==> config.mk <==
export PLATFORM = ihp-sg13g2
export DESIGN_NAME = pc_sequencer
export DESIGN_NICKNAME = d
export VERILOG_FILES = /design/src/rtl/pc_pkg.sv /design/src/rtl/pc_sequencer_jump_lut.sv /design/src/rtl/pc_sequencer.sv
export SDC_FILE = /design/constraint.sdc
export NUM_CORES = 1
export LEC_CHECK = 0
export BUFFER_PORTS_ARGS = -buffer_cell sg13g2_buf_4
export CORE_UTILIZATION = 45
export DETAILED_ROUTE_END_ITERATION = 8
export PLACE_DENSITY = 0.67
export SYNTH_ARGS = -nofsm -noshare
export SYNTH_HDL_FRONTEND = slang
export SYNTH_SLANG_ARGS = --single-unit
==> constraint.sdc <==
create_clock -name clk -period 2.2 [get_ports clk]
set_clock_uncertainty 0.05 [all_clocks]
set_input_delay 0.33 -clock clk [delete_from_list [all_inputs] [get_ports clk]]
set_output_delay 0.33 -clock clk [all_outputs]
set_load 0.02 [all_outputs]
==> src/rtl/pc_pkg.sv <==
// Shared types and constants for the program-counter sequencer: FSM states,
// default PC width and the absolute-jump target table.
package pc_pkg;

  localparam int PC_W_DEF = 12;

  typedef enum logic [1:0] {
    ST_IDLE = 2'd0,
    ST_RUN  = 2'd1,
    ST_DONE = 2'd2
  } state_e;

  // Entry k is k<<4: jump targets sit on 16-instruction boundaries in the low ROM.
  localparam logic [PC_W_DEF-1:0] JUMP_LUT_C [16] = '{
    12'h000, 12'h010, 12'h020, 12'h030,
    12'h040, 12'h050, 12'h060, 12'h070,
    12'h080, 12'h090, 12'h0A0, 12'h0B0,
    12'h0C0, 12'h0D0, 12'h0E0, 12'h0F0
  };

endpackage

==> src/rtl/pc_sequencer_jump_lut.sv <==
// Absolute-jump target lookup: 4-bit index to PC_W-bit address, purely
// combinational from the package table.
module jump_lut
  import pc_pkg::*;
#(
  parameter int PC_W = PC_W_DEF
) (
  input  logic [3:0]      idx_i,
  output logic [PC_W-1:0] target_o
);

  assign target_o = PC_W'(JUMP_LUT_C[idx_i]);

endmodule

==> src/rtl/pc_sequencer.sv <==
// Program counter and run control ahead of the instruction ROM: start/restart,
// increment / LUT jump / relative branch, halt or cycle-budget finish.
module pc_sequencer
  import pc_pkg::*;
#(
  parameter int                PC_W       = PC_W_DEF,
  parameter logic [PC_W-1:0]   START_PC   = '0,
  parameter int unsigned       MAX_CYCLES = 'h4000
) (
  input  logic              clk,
  input  logic              init_n,
  input  logic              req,
  input  logic              stall,
  input  logic              halt,
  input  logic              jump_en,
  input  logic [3:0]        jump_idx,
  input  logic              br_en,
  input  logic signed [7:0] br_off,
  output logic [PC_W-1:0]   pc,
  output logic              running,
  output logic              ack,
  output logic              timeout,
  output logic [15:0]       cycle_cnt
);

  localparam logic [15:0] LAST_CNT = 16'(MAX_CYCLES - 1);

  state_e            state_q, state_d;
  logic [PC_W-1:0]   pc_q, pc_d;
  logic [15:0]       cnt_q, cnt_d;
  logic              run_q, run_d;
  logic              ack_q, ack_d;
  logic              tmo_q, tmo_d;

  logic [PC_W-1:0]   jump_tgt;
  logic [PC_W-1:0]   off_ext;
  logic [15:0]       cnt_sat;

  jump_lut #(
    .PC_W (PC_W)
  ) u_jump_lut (
    .idx_i    (jump_idx),
    .target_o (jump_tgt)
  );

  assign off_ext = {{(PC_W-8){br_off[7]}}, br_off};
  assign cnt_sat = (cnt_q == 16'hFFFF) ? cnt_q : cnt_q + 16'd1;

  always_comb begin
    state_d = state_q;
    pc_d    = pc_q;
    cnt_d   = cnt_q;
    run_d   = run_q;
    ack_d   = ack_q;
    tmo_d   = tmo_q;
    unique case (state_q)
      ST_IDLE, ST_DONE: begin
        if (req) begin
          state_d = ST_RUN;
          pc_d    = START_PC;
          cnt_d   = '0;
          run_d   = 1'b1;
          ack_d   = 1'b0;
          tmo_d   = 1'b0;
        end
      end
      ST_RUN: begin
        if (req) begin
          pc_d  = START_PC;
          cnt_d = '0;
        end else begin
          cnt_d = cnt_sat;
          // Budget check outranks stall and every decoder request.
          if (cnt_q == LAST_CNT) begin
            state_d = ST_DONE;
            run_d   = 1'b0;
            ack_d   = 1'b1;
            tmo_d   = 1'b1;
          end else if (stall) begin
            pc_d = pc_q;
          end else if (halt) begin
            state_d = ST_DONE;
            run_d   = 1'b0;
            ack_d   = 1'b1;
            tmo_d   = 1'b0;
          end else if (jump_en) begin
            pc_d = jump_tgt;
          end else if (br_en) begin
            pc_d = pc_q + off_ext;
          end else begin
            pc_d = pc_q + 1'b1;
          end
        end
      end
      default: begin
        state_d = ST_IDLE;
        run_d   = 1'b0;
        ack_d   = 1'b0;
        tmo_d   = 1'b0;
      end
    endcase
  end

  always_ff @(posedge clk or negedge init_n) begin
    if (!init_n) begin
      state_q <= ST_IDLE;
      pc_q    <= '0;
      cnt_q   <= '0;
      run_q   <= 1'b0;
      ack_q   <= 1'b0;
      tmo_q   <= 1'b0;
    end else begin
      state_q <= state_d;
      pc_q    <= pc_d;
      cnt_q   <= cnt_d;
      run_q   <= run_d;
      ack_q   <= ack_d;
      tmo_q   <= tmo_d;
    end
  end

  assign pc        = pc_q;
  assign running   = run_q;
  assign ack       = ack_q;
  assign timeout   = tmo_q;
  assign cycle_cnt = cnt_q;

endmodule

==> ihp-sg13g2_excerpts/config.mk <==
# Excerpt of ihp-sg13g2/config.mk
# The design's config.mk overrides what is set with ?=.
export DONT_USE_CELLS += \
sg13g2_lgcp_1 \
sg13g2_sighold \
sg13g2_slgcp_1 \
sg13g2_dfrbp_2
export IO_PLACER_V ?= Metal2
export IO_PLACER_H ?= Metal3
export CORE_MARGIN ?= 17.5
export PLACE_DENSITY ?= 0.65
export MIN_ROUTING_LAYER    ?= Metal2
export MAX_ROUTING_LAYER    ?= Metal5
==> ihp-sg13g2_excerpts/tech.lef <==
# Excerpt of ihp-sg13g2/lef/sg13g2_tech.lef
LAYER Metal1
  TYPE ROUTING ;
  DIRECTION HORIZONTAL ;
  PITCH 0.42 ;
  WIDTH 0.16 ;
END Metal1
LAYER Metal2
  TYPE ROUTING ;
  DIRECTION VERTICAL ;
  PITCH 0.48 ;
  WIDTH 0.20 ;
END Metal2
LAYER Metal3
  TYPE ROUTING ;
  DIRECTION HORIZONTAL ;
  PITCH 0.42 ;
  WIDTH 0.20 ;
END Metal3
LAYER Metal4
  TYPE ROUTING ;
  DIRECTION VERTICAL ;
  PITCH 0.48 ;
  WIDTH 0.20 ;
END Metal4
LAYER Metal5
  TYPE ROUTING ;
  DIRECTION HORIZONTAL ;
  PITCH 0.42 ;
  WIDTH 0.20 ;
END Metal5
# Excerpt of ihp-sg13g2/lef/sg13g2_stdcell.lef
SITE CoreSite
  CLASS CORE ;
  SIZE 0.48 BY 3.78 ;
END CoreSite
==> ihp-sg13g2_excerpts/setRC.tcl <==
# Excerpt of ihp-sg13g2/setRC.tcl
# kohm/um and pF/um, for estimates until the routed wires are extracted.
set_layer_rc -layer Metal2 -resistance 2.53519E-03 -capacitance 1.69121E-04
set_layer_rc -layer Metal3 -resistance 1.54329E-03 -capacitance 1.82832E-04
set_layer_rc -layer Metal4 -resistance 6.31424E-04 -capacitance 1.66454E-04
set_layer_rc -layer Metal5 -resistance 6.84051E-04 -capacitance 8.57431E-05
set_wire_rc -signal -resistance 2.07259E-03 -capacitance 1.73072E-04
set_wire_rc -clock -resistance 2.48603E-03 -capacitance 1.44812E-04
==> ihp-sg13g2_excerpts/cells.lib <==
/* Excerpt of the cell library that the flow read, with its values unchanged. It holds, for a
   selection of cell families, the type with the most instances after synthesis (run 1). Some cells
   of the worst setup path after layout (run 1) are included. Delay tables are given for some arcs
   of that path. Everything else is left out. */
/* ihp-sg13g2/lib/sg13g2_stdcell_typ_1p20V_25C.lib */
library (sg13g2_stdcell_typ_1p20V_25C) {
  delay_model : table_lookup;
  capacitive_load_unit (1,pf);
  leakage_power_unit : "1pW";
  time_unit : "1ns";
  voltage_unit : "1V";
  input_threshold_pct_fall : 50;
  input_threshold_pct_rise : 50;
  nom_temperature : 25;
  nom_voltage : 1.2;
  output_threshold_pct_fall : 50;
  output_threshold_pct_rise : 50;
  slew_lower_threshold_pct_fall : 20;
  slew_lower_threshold_pct_rise : 20;
  slew_upper_threshold_pct_fall : 80;
  slew_upper_threshold_pct_rise : 80;
  operating_conditions (sg13g2_stdcell_typ_1p20V_25C) {
    process : 1;
    temperature : 25;
    voltage : 1.2;
  }
  lu_table_template (TIMING_DELAY_7x7ds1) {
    variable_1 : input_net_transition;
    variable_2 : total_output_net_capacitance;
  }
  cell (sg13g2_dfrbpq_1) {
    area : 48.9888;
    cell_leakage_power : 510.516;
    pin (Q) {
      direction : "output";
      function : "IQ";
      max_capacitance : 0.3;
    }
    pin (CLK) {
      direction : "input";
      capacitance : 0.00276968;
    }
    pin (D) {
      direction : "input";
      capacitance : 0.00141962;
    }
    pin (RESET_B) {
      direction : "input";
      capacitance : 0.00508666;
    }
    ff (IQ,IQN) {
      clear : "RESET_B'";
      clocked_on : "CLK";
      next_state : "D";
    }
  }
  cell (sg13g2_inv_1) {
    area : 5.4432;
    cell_leakage_power : 63.0032;
    pin (Y) {
      direction : "output";
      function : "!(A)";
      max_capacitance : 0.3;
    }
    pin (A) {
      direction : "input";
      capacitance : 0.00286745;
    }
  }
  cell (sg13g2_nand2_1) {
    area : 7.2576;
    cell_leakage_power : 81.2456;
    pin (Y) {
      direction : "output";
      function : "!(A*B)";
      max_capacitance : 0.3;
    }
    pin (A) {
      direction : "input";
      capacitance : 0.00288593;
    }
    pin (B) {
      direction : "input";
      capacitance : 0.00297812;
    }
  }
  cell (sg13g2_nand3_1) {
    area : 9.072;
    pin (Y) {
      direction : "output";
      function : "!(A*B*C)";
      max_capacitance : 0.3;
      timing () {
        related_pin : "B";
        timing_sense : negative_unate;
        timing_type : combinational;
        cell_fall (TIMING_DELAY_7x7ds1) {
          index_1 ("0.0186, 0.0966, 0.174, 0.3294, 0.6408, 1.263, 2.5074");
          index_2 ("0.001, 0.0234, 0.039, 0.0648, 0.108, 0.18, 0.3");
          values ( \
            "0.0533148, 0.188643, 0.281644, 0.435409, 0.692412, 1.12095, 1.83511", \
            "0.0793009, 0.223065, 0.316535, 0.470481, 0.727995, 1.15692, 1.87092", \
            "0.0964369, 0.254611, 0.349713, 0.504202, 0.761771, 1.19054, 1.9057", \
            "0.119542, 0.308527, 0.411013, 0.569884, 0.82877, 1.25777, 1.97299", \
            "0.151558, 0.395689, 0.514605, 0.689952, 0.960926, 1.39386, 2.10871", \
            "0.19783, 0.52577, 0.675432, 0.886294, 1.19177, 1.65365, 2.38264", \
            "0.268195, 0.709684, 0.911292, 1.18024, 1.55747, 2.09096, 2.88425" \
          );
        }
      }
    }
    pin (A) {
      direction : "input";
      capacitance : 0.00287977;
    }
    pin (B) {
      direction : "input";
      capacitance : 0.00300949;
    }
    pin (C) {
      direction : "input";
      capacitance : 0.00297917;
    }
  }
  cell (sg13g2_nor2_1) {
    area : 7.2576;
    cell_leakage_power : 82.9235;
    pin (Y) {
      direction : "output";
      function : "!(A+B)";
      max_capacitance : 0.3;
      timing () {
        related_pin : "B";
        timing_sense : negative_unate;
        timing_type : combinational;
        cell_fall (TIMING_DELAY_7x7ds1) {
          index_1 ("0.0186, 0.0966, 0.174, 0.3294, 0.6408, 1.263, 2.5074");
          index_2 ("0.001, 0.0234, 0.039, 0.0648, 0.108, 0.18, 0.3");
          values ( \
            "0.0219387, 0.0737406, 0.108211, 0.165142, 0.260506, 0.419373, 0.68405", \
            "0.0431965, 0.119781, 0.157191, 0.215366, 0.310773, 0.469518, 0.734276", \
            "0.0545436, 0.154157, 0.198188, 0.261703, 0.359724, 0.518755, 0.783124", \
            "0.0688692, 0.205559, 0.262306, 0.339533, 0.449556, 0.615191, 0.880689", \
            "0.0873237, 0.280785, 0.358076, 0.459941, 0.597672, 0.790102, 1.0737", \
            "0.10902, 0.384406, 0.495475, 0.63532, 0.822689, 1.06863, 1.40788", \
            "0.131103, 0.515321, 0.67762, 0.882984, 1.14255, 1.48329, 1.92656" \
          );
        }
      }
    }
    pin (A) {
      direction : "input";
      capacitance : 0.00304068;
    }
    pin (B) {
      direction : "input";
      capacitance : 0.00291906;
    }
  }
  cell (sg13g2_o21ai_1) {
    area : 9.072;
    cell_leakage_power : 126.64;
    pin (Y) {
      direction : "output";
      function : "!((A1+A2)*B1)";
      max_capacitance : 0.3;
    }
    pin (A1) {
      direction : "input";
      capacitance : 0.00337155;
    }
    pin (A2) {
      direction : "input";
      capacitance : 0.0033406;
    }
    pin (B1) {
      direction : "input";
      capacitance : 0.00320963;
    }
  }
}
### Word level (Yosys, flattened, before mapping)

Memories as Yosys holds them, arrays and structs flattened.
Index checks and enable logic that the tools add are counted.

* register bits: 33
* ROM bits: 192
* input port bits: 19
* output and inout port bits: 31
* memories: 1

* add/subtract/negate cells: 3
* $lt $le $gt $ge: 1
* equality and inequality tests: 12
* muxes and demuxes: 35
* bitwise gates (word level): 1
* reductions and logical operators: 6

Memory list
* (name not given): depth 16, width 12, rd ports 1, clocked after Yosys merged registers in 0, wr ports 0, RTL line pc_sequencer_jump_lut.sv:12 `assign target_o = PC_W'(JUMP_LUT_C[idx_i]);`

Operators with widths (count)
* 12-bit two-way mux: 9
* 16-bit two-way mux: 3
* 16-bit one-hot mux with 2 select lines: 1
* 12-bit one-hot mux with 2 select lines: 1
* 3-bit != test (second input constant): 6
* 16-bit by 1-bit adder with 16-bit output (second input constant): 1
* 16-bit by 14-bit == test with 1-bit output (second input constant): 1
* 16-bit == test (second input constant): 1
* 12-bit by 1-bit adder with 12-bit output (second input constant): 1
* 12-bit adder: 1
* 1-bit two-way mux: 12
* 2-bit two-way mux: 5
* 1-bit one-hot mux with 2 select lines: 3
* 5-bit >= comparator (second input constant): 1
* 4-bit NOT with 5-bit output: 1
* 5-bit AND reduction: 1
* 2-bit != test (second input constant): 2
* 2-bit one-hot mux with 2 select lines: 1
* 4-bit AND reduction: 1
* 3-bit AND reduction: 1
* 2-bit by 1-bit == test with 1-bit output (second input constant): 1
* 2-bit == test (second input constant): 1
* 2-bit zero test: 1
* 2-bit nonzero test: 1
* 2-bit OR reduction: 1

### Longest topological paths before layout

Gate-level depths: netlist (run 1).

* depth in word-level cells: 10
* mapped depth: 11
* mapped depth without buffers: 9

### Modules after synthesis

A second synthesis (run 1) with hierarchy kept.

* cell total of the unflattened synthesis: 290
* area total of the unflattened synthesis: 4053.1 µm²

Modules (own cells, without submodules)
* pc_sequencer: times used 1, cells each 277, area each 3958.7 µm², seq. area each 1518.7 µm²
* jump_lut: times used 1, cells each 13, area each 94.3 µm², seq. area each 0.0 µm²

### Least setup slack after synthesis (run 1)

Ideal clock, no wire load.

* path kind: input -> register
* from: input port br_off[1]
* to: register pc_q[9], in the netlist pc[9]
* setup time: 141 ps
* arrival: 1632 ps
* path slack: 378 ps
* stages on the path: 11
* cell sequence: and2_1 buf_4 a221oi_1 nor4_1 a221oi_1 o21ai_1 or2_1 buf_4 or4_1 a22oi_1 a221oi_1

* cells in the longest elaborated chain, start to end: 8

RTL lines
* start: declaration: RTL line pc_sequencer.sv:18 `input logic signed [7:0] br_off,`
* 12-bit adder: RTL line pc_sequencer.sv:89 `pc_d = pc_q + off_ext;`
* 12-bit two-way mux: RTL line pc_sequencer.sv:88 `end else if (br_en) begin`
* 12-bit two-way mux: RTL line pc_sequencer.sv:86 `end else if (jump_en) begin`
* 12-bit two-way mux: RTL line pc_sequencer.sv:81 `end else if (halt) begin`
* 12-bit two-way mux: RTL line pc_sequencer.sv:79 `end else if (stall) begin`
* 12-bit two-way mux: RTL line pc_sequencer.sv:74 `if (cnt_q == LAST_CNT) begin`
* 12-bit two-way mux: RTL line pc_sequencer.sv:68 `if (req) begin`
* 12-bit one-hot mux with 2 select lines: RTL line pc_sequencer.sv:56 `unique case (state_q)`
* end signal: assignment: RTL line pc_sequencer.sv:114 `pc_q <= pc_d;`
* end: declaration: RTL line pc_sequencer.sv:29 `logic [PC_W-1:0] pc_q, pc_d;`

No other way between the ends. The select of a mux whose other input is x is not followed.
A chain may end at the register's enable or synchronous reset.

### Worst setup path after layout (run 1)

* from: register cnt_q[1], in the netlist cycle_cnt[1]
* to: register pc_q[10], in the netlist pc[10]

* cells in the longest elaborated chain, start to end: 3

RTL lines
* start: declaration: RTL line pc_sequencer.sv:30 `logic [15:0] cnt_q, cnt_d;`
* start signal: assignment: RTL line pc_sequencer.sv:115 `cnt_q <= cnt_d;`
* 16-bit by 14-bit == test with 1-bit output: RTL line pc_sequencer.sv:74
* 3-bit != test (no line)
* 5-bit AND reduction (no line)

No other way between the ends.

### Cells and area after synthesis (run 1), for the excerpt's cell types

Cells by type
* o21ai_1: count 40, area of all instances 362.9 µm²
* nand2_1: count 35, area of all instances 254.0 µm²
* dfrbpq_1: count 31, area of all instances 1518.7 µm²
* nor2_1: count 28, area of all instances 203.2 µm²
* inv_1: count 21, area of all instances 114.3 µm²
* nand3_1: count 20, area of all instances 181.4 µm²
* other types (28): count 143, area of all instances 1628.9 µm²
* all cells: count 318, area of all instances 4263.4 µm²

### Slew, load and delay along the final worst setup path (run 1)

Loads are pin plus wire capacitance. Wire resistance can move a delay away from a plain table lookup.

* path kind: register -> register
* clock arrival at the launching flip-flop: 0.2210 ns

Arcs
* dfrbpq_1: pins CLK to Q, transitions rise to rise, wire delay to the input 0.0000 ns, input transition 0.0385 ns, load 0.0296 pF, arc delay 0.2483 ns, arrival at the output 0.4693 ns
* and4_1: pins B to X, transitions rise to rise, wire delay to the input 0.0005 ns, input transition 0.1257 ns, load 0.0220 pF, arc delay 0.2444 ns, arrival at the output 0.7142 ns
* and4_1: pins D to X, transitions rise to rise, wire delay to the input 0.0004 ns, input transition 0.1131 ns, load 0.0127 pF, arc delay 0.2154 ns, arrival at the output 0.9300 ns
* nand3_1: pins B to Y, transitions rise to fall, wire delay to the input 0.0003 ns, input transition 0.0751 ns, load 0.0195 pF, arc delay 0.1889 ns, arrival at the output 1.1192 ns
* or3_1: pins C to X, transitions fall to fall, wire delay to the input 0.0001 ns, input transition 0.1836 ns, load 0.0088 pF, arc delay 0.1931 ns, arrival at the output 1.3124 ns
* a21oi_1: pins A2 to Y, transitions fall to rise, wire delay to the input 0.0001 ns, input transition 0.0525 ns, load 0.0074 pF, arc delay 0.1052 ns, arrival at the output 1.4177 ns
* or2_2: pins B to X, transitions rise to rise, wire delay to the input 0.0000 ns, input transition 0.0984 ns, load 0.0269 pF, arc delay 0.1433 ns, arrival at the output 1.5611 ns
* buf_1: pins A to X, transitions rise to rise, wire delay to the input 0.0008 ns, input transition 0.0669 ns, load 0.0363 pF, arc delay 0.1720 ns, arrival at the output 1.7339 ns
* nor2_1: pins B to Y, transitions rise to fall, wire delay to the input 0.0007 ns, input transition 0.1533 ns, load 0.0225 pF, arc delay 0.1411 ns, arrival at the output 1.8756 ns
* nor2_1: pins B to Y, transitions fall to rise, wire delay to the input 0.0003 ns, input transition 0.1130 ns, load 0.0046 pF, arc delay 0.0852 ns, arrival at the output 1.9611 ns
* a221oi_1: pins C1 to Y, transitions rise to fall, wire delay to the input 0.0000 ns, input transition 0.0714 ns, load 0.0018 pF, arc delay 0.0445 ns, arrival at the output 2.0056 ns

* arrival: 2.0056 ns
* data required time: 2.2433 ns
* path slack: 0.2377 ns

==> qor.yml, run 1 <==
timing:
  hold_viol: 0
  worst_pin_slew_ns: 0.381
  layout_min_cycle_time_ns: 1.96
  setup_violations: 0
  finalCritPeriodShare_pct: 89.2
  slew_headroom_pct: 84.8
  fin_tns_setup_ns: 0
  max_freq_mhz: 510
  finalMaxSlewViolations: 0
  drv_fanout: 0
  rsz0062_at_grt: "false"
global_route:
  antenna_found_initial: 0
  grt_max_degree: 9
  grt_pass1_vias: 2392
  grt.overflow.total: 0
  grt_pass1_wl_um: 14300
  track_usage_pct: 7.18
worst_setup_path:
  start_kind: "flop"
  critPathMaxStageDelay_ns: 0.25
  critPathKind: "flop to flop"
  endpoint_kind: "flop"
  cp_max_fo: 7
  crit_arrival_ns: 2.01
  slowest_stage: "dfrbpq_1"
  required_ns: 2.24
  cp_cell_sequence: "and4_1 -> and4_1 -> nand3_1 -> or3_1 -> a21oi_1 -> or2_2 -> buf_1 -> nor2_1 -> nor2_1 -> a221oi_1"
logic_synthesis:
  yosysSeqAreaShare_pct: 35.6
  muxShareOfSynthArea_pct: 2.13
  syn_nets: 337
  synth_ff_type: "dfrbpq_1"
  yosysWarnings: 1
  synth-simple-area-share_pct: 31.6
  synth_comb_area_leader: "simple AND/OR/NAND/NOR gates"
  syn_inst: 318
  synth_area_per_cell_um2: 13.4
  yosysUniqueCellTypes: 34
  synth_compound_area_share_pct: 20.8
  synthXorXnorAreaFrac_pct: 2.04
  ys_ff_latch: 31
  synth_area_um2: 4260
die:
  taps: 0
  die_area_um2: 17500
  dieHeight_um: 132
  fp.coreArea_um2: 9160
  die_w_um: 132
  start_util_pct: 46.5
  placementRows: 25
  ioPinCount: 50
cells_and_area:
  area_delta_synth_final_pct: 18.8
  final_cells: 384
  final_cell_mix: "buf_4 (58), o21ai_1 (40), nand2_1 (35), dfrbpq_1 (31), nor2_1 (28)"
  diodes: 0
  nets: 404
  drive_above_1_share_pct: 16.7
  post-route-util_pct: 55.3
  final_common_cell: "buf_4"
clock_network:
  cts_sinks: 31
  cts_buffer_depth: 2
  cts_tree: "done"
  root_buffer: "buf_4"
  insertion_delay_ns: 0.22
  htree_num_levels: 3
  numCtsBuffers: 9
  post_cts_resize_count: 0
  clk_transition_reported_paths_ns: 0.04
  cts_hold_buf: 0
  postCtsSetupRepairBufs: 0
routing:
  wl_um: 9020
  dr_wl_metal3_um: 4100
  first_pass_iters: 4
  wl_metal2_um: 4730
  routed_via_density: 6.13
  drc: 0
  dr.max_layer_used: "Metal5"
  vias: 2352
  drt_iter0_drc: 116
  ant_nets: 0
  metal4_length_um: 172
  wl_per_cell_um: 23.5
power_and_ir_drop:
  power.density_nw_per_um2: 269
  power.leakage_uw: 0.281
  ir_drop_mv: 6.01
  total_power_uw: 1360
placement:
  gp_congestion: 0.480
  dp_cells: 374
  io_buffers: 49
  place_hpwl_um: 7060
run:
  drv_cap: 0
hold_path:
  hold_class: "primary input to asynchronous set/reset pin"
outcome:
  status: "finished clean"
## per-layer routing
| layer | global-route usage, % | vias up |
|---|---|---|
| Metal5 | 0 | - |
| Metal2 | 17.6 | 1033 |
| Metal1 | - | 1282 |
| Metal4 | 0.0807 | 2 |
| Metal3 | 11.7 | 35 |
## cells by family (layout without fill, tap and decap cells)
| family | count (synthesis) | after routing |
|---|---|---|
| compound gates | 87 | 87 |
| xor+xnor | 6 | 6 |
| flops | 31 | 31 |
| mux | 5 | 5 |
| buf+inv | 38 | 104 |
| simple gates | 151 | 151 |
## state kept, by name (all words and copies together) (netlist names)
signal,cells
timeout,1
cycle_cnt,16
state_q,2
pc,12
## cells in the mapped netlist, types with 2 or more instances
| library cell | instances | share of area [%] |
|---|---|---|
| a21o_1 | 6 | 1.8 |
| a22oi_1 | 12 | 3.1 |
| or2_1 | 3 | 0.64 |
| buf_1 | 6 | 1.0 |
| nor4_1 | 5 | 1.3 |
| nor2b_1 | 8 | 1.7 |
| and2_1 | 10 | 2.1 |
| or3_1 | 3 | 0.89 |
| nand4_1 | 6 | 1.5 |
| or2_2 | 2 | 0.51 |
| buf_8 | 3 | 1.7 |
| or4_1 | 2 | 0.68 |
| buf_4 | 6 | 2.0 |
| o21ai_1 | 40 | 8.5 |
| buf_2 | 2 | 0.43 |
| a221oi_1 | 9 | 3.1 |
| nand3b_1 | 2 | 0.60 |
| and4_1 | 3 | 1.0 |
| xnor2_1 | 5 | 1.7 |
| nand2_1 | 35 | 6.0 |
| nor3_1 | 16 | 3.4 |
| nor2_1 | 28 | 4.8 |
| inv_1 | 21 | 2.7 |
| nand3_1 | 20 | 4.3 |
| a21oi_1 | 19 | 4.0 |
| mux2_1 | 5 | 2.1 |
| nand2b_1 | 4 | 0.85 |
| dfrbpq_1 | 31 | 36 |
## path summary, 6_finish.rpt
path / from / endpoint / slack (ns) / cells past startpoint
max reg2reg: cycle_cnt[1] / pc[10] / 0.24 / 10
max in group asynchronous: init_n / pc[8] / 1.32 / 3
min in group clk: jump_idx[2] / pc[6] / 0.26 / 3
min: init_n / cycle_cnt[3] / 0.25 / 1
max: cycle_cnt[1] / pc[10] / 0.24 / 10
min reg2reg: pc[11] / pc[11] / 0.29 / 2
## layout make-up
class,count,area [um2]
clock buffer,9,131
clock inverter,1,5.44
fill,537,4100
multi-input combinational,249,2410
inverter,21,114
sequential,31,1520
timing repair buffer,73,885
## worst max-delay path: cells and delay by family (launching register included)
kind	cells	cell delay (ns)
AND/OR/NAND/NOR	7	1.21
flip-flops	1	0.25
buffers and inverters	1	0.17
AO/OA/AOI/OAI	2	0.15
## per-stage QoR
stage	hold slack, ns	setup WS (ns)	cell area, um2
floorplan	0.306	0.378	4260
detailed placement	0.283	0.110	4930
finish	0.252	0.238	5070
global route	0.231	0.0464	5070
CTS	0.245	0.207	5070
global placement	0.273	0.201	4930
## power breakdown
| group | internal, uW | switching (uW) |
|---|---|---|
| Combinational | 105 | 139 |
| Sequential | 801 | 29.3 |
| Clock | 151 | 137 |
| Total | 1060 | 306 |
Note: power is estimated with default switching activity, not from simulation.
==> run 2, diff against run 1 <==
RECOVER_POWER = 100   (was default)
==> qor.yml, run 2 (synthesis results as in run 1) <==
outcome:
  status: "finished clean"
worst_setup_path:
  start_kind: "flop"
  required_ns: 2.24
  critPathKind: "flop to flop"
  crit_arrival_ns: 2.01
  cp_max_fo: 7
  endpoint_kind: "flop"
timing:
  slew_headroom_pct: 84.9
  fin_tns_setup_ns: 0
  layout_min_cycle_time_ns: 1.96
  setup_violations: 0
  max_freq_mhz: 509
  worst_pin_slew_ns: 0.378
  finalCritPeriodShare_pct: 89.2
  drv_fanout: 0
  rsz0062_at_grt: "false"
  finalMaxSlewViolations: 0
  hold_viol: 0
clock_network:
  postCtsSetupRepairBufs: 0
  clk_transition_reported_paths_ns: 0.04
  insertion_delay_ns: 0.23
  post_cts_resize_count: 0
  cts_tree: "done"
  cts_sinks: 31
  cts_hold_buf: 0
  root_buffer: "buf_4"
  numCtsBuffers: 9
  htree_num_levels: 3
  cts_buffer_depth: 2
power_and_ir_drop:
  power.density_nw_per_um2: 278
  netSwitchingFraction_pct: 22.7
  internal_power_uw: 1040
  p_sw_uw: 305
  power.leakage_uw: 0.286
  p_seq_share_pct: 61.8
  combPwrFrac_pct: 16.7
  clkPwrFrac_pct: 21.5
  ir_drop_mv: 6.00
run:
  drv_cap: 0
placement:
  gp_congestion: 0.480
  dp_cells: 374
  place_hpwl_um: 7060
  io_buffers: 49
cells_and_area:
  largest_reg_flops: 16
  area_delta_synth_final_pct: 13.3
  fillers: 567
  final_cells: 384
  post-route-util_pct: 52.7
  final_common_cell: "buf_1"
  drive_above_1_share_pct: 8.07
  nets: 404
  final_cell_mix: "buf_1 (56), o21ai_1 (40), nand2_1 (35), dfrbpq_1 (31), nor2_1 (28)"
  diodes: 0
routing:
  drc: 0
  first_pass_iters: 4
  wl_um: 9050
  routed_via_density: 6.22
  vias: 2390
  ant_nets: 0
  drt_iter0_drc: 135
  wl_per_cell_um: 23.6
global_route:
  grt_max_degree: 9
  grt.overflow.total: 0
  antenna_found_initial: 0
  track_usage_pct: 7.18
  grt_pass1_wl_um: 14300
  grt_pass1_vias: 2392
die:
  die_area_um2: 17500
  fp.coreArea_um2: 9160
  dieHeight_um: 132
  placementRows: 25
  die_w_um: 132
  taps: 0
  ioPinCount: 50
  start_util_pct: 46.5
hold_path:
  hold_class: "primary input to flop"
## run 2: cell count changes in the layout (fill, tap and decap cells not counted)
| cell | before | now |
|---|---|---|
| buf_1 | 24 | 56 |
| buf_4 | 58 | 26 |
| a21o_1 | 6 | 7 |
| a21o_2 | 1 | 0 |
## run 2: path summary, 6_finish.rpt
path / from / end / slack [ns] / depth (start not counted)
max: cycle_cnt[1] / pc[10] / 0.24 / 10
min: jump_idx[2] / pc[6] / 0.26 / 3
max reg2reg: cycle_cnt[1] / pc[10] / 0.24 / 10
min reg2reg: pc[11] / pc[11] / 0.28 / 2
max in group asynchronous: init_n / pc[8] / 1.23 / 3
min in group asynchronous: init_n / cycle_cnt[3] / 0.33 / 1
## run 2: power by group through the flow
stage | registers, uW | logic, uW | clock network [uW]
2_1_floorplan | 849 | 139 | 0
4_1_cts | 831 | 246 | 297
6_report | 829 | 225 | 288
3_5_place_dp | 839 | 245 | 0
5_1_grt | 833 | 250 | 325
3_3_place_gp | 839 | 242 | 0
## run 2: stage by stage
step                      hold WS (ns)  setup WS, ns  instance area, um2  total power [uW]
after CTS                        0.245         0.207                5070              1370
final                            0.263         0.237                4830              1340
after global routing             0.257        0.0545                4830              1410
after global placement           0.273         0.201                4930              1080
after floorplan                  0.306         0.378                4260               988
after detailed placement         0.283         0.110                4930              1080
## run 2: critical path, cell delays in order (launching register included)
cell and delay (ns):
dfrbpq_1 0.24, and4_1 0.24, and4_1 0.22, nand3_1 0.19, or3_1 0.19, a21oi_1 0.11
or2_2 0.14, buf_1 0.18, nor2_1 0.14, nor2_1 0.09, a221oi_1 0.04
## run 2: metal layers
metal,track usage [%],wire (um)
Metal2,17.6,4700
Metal3,11.7,4180
Metal4,0.0807,169
Metal5,0,0
## run 2: layout make-up
type                            count  area (um2)  area share [%]
Clock buffer                        9         131            2.70
Timing Repair Buffer               73         653            13.5
Clock inverter                      1        5.44           0.113
Multi-Input combinational cell    249        2410            49.9
Sequential cell                    31        1520            31.4
Inverter                           21         114            2.37
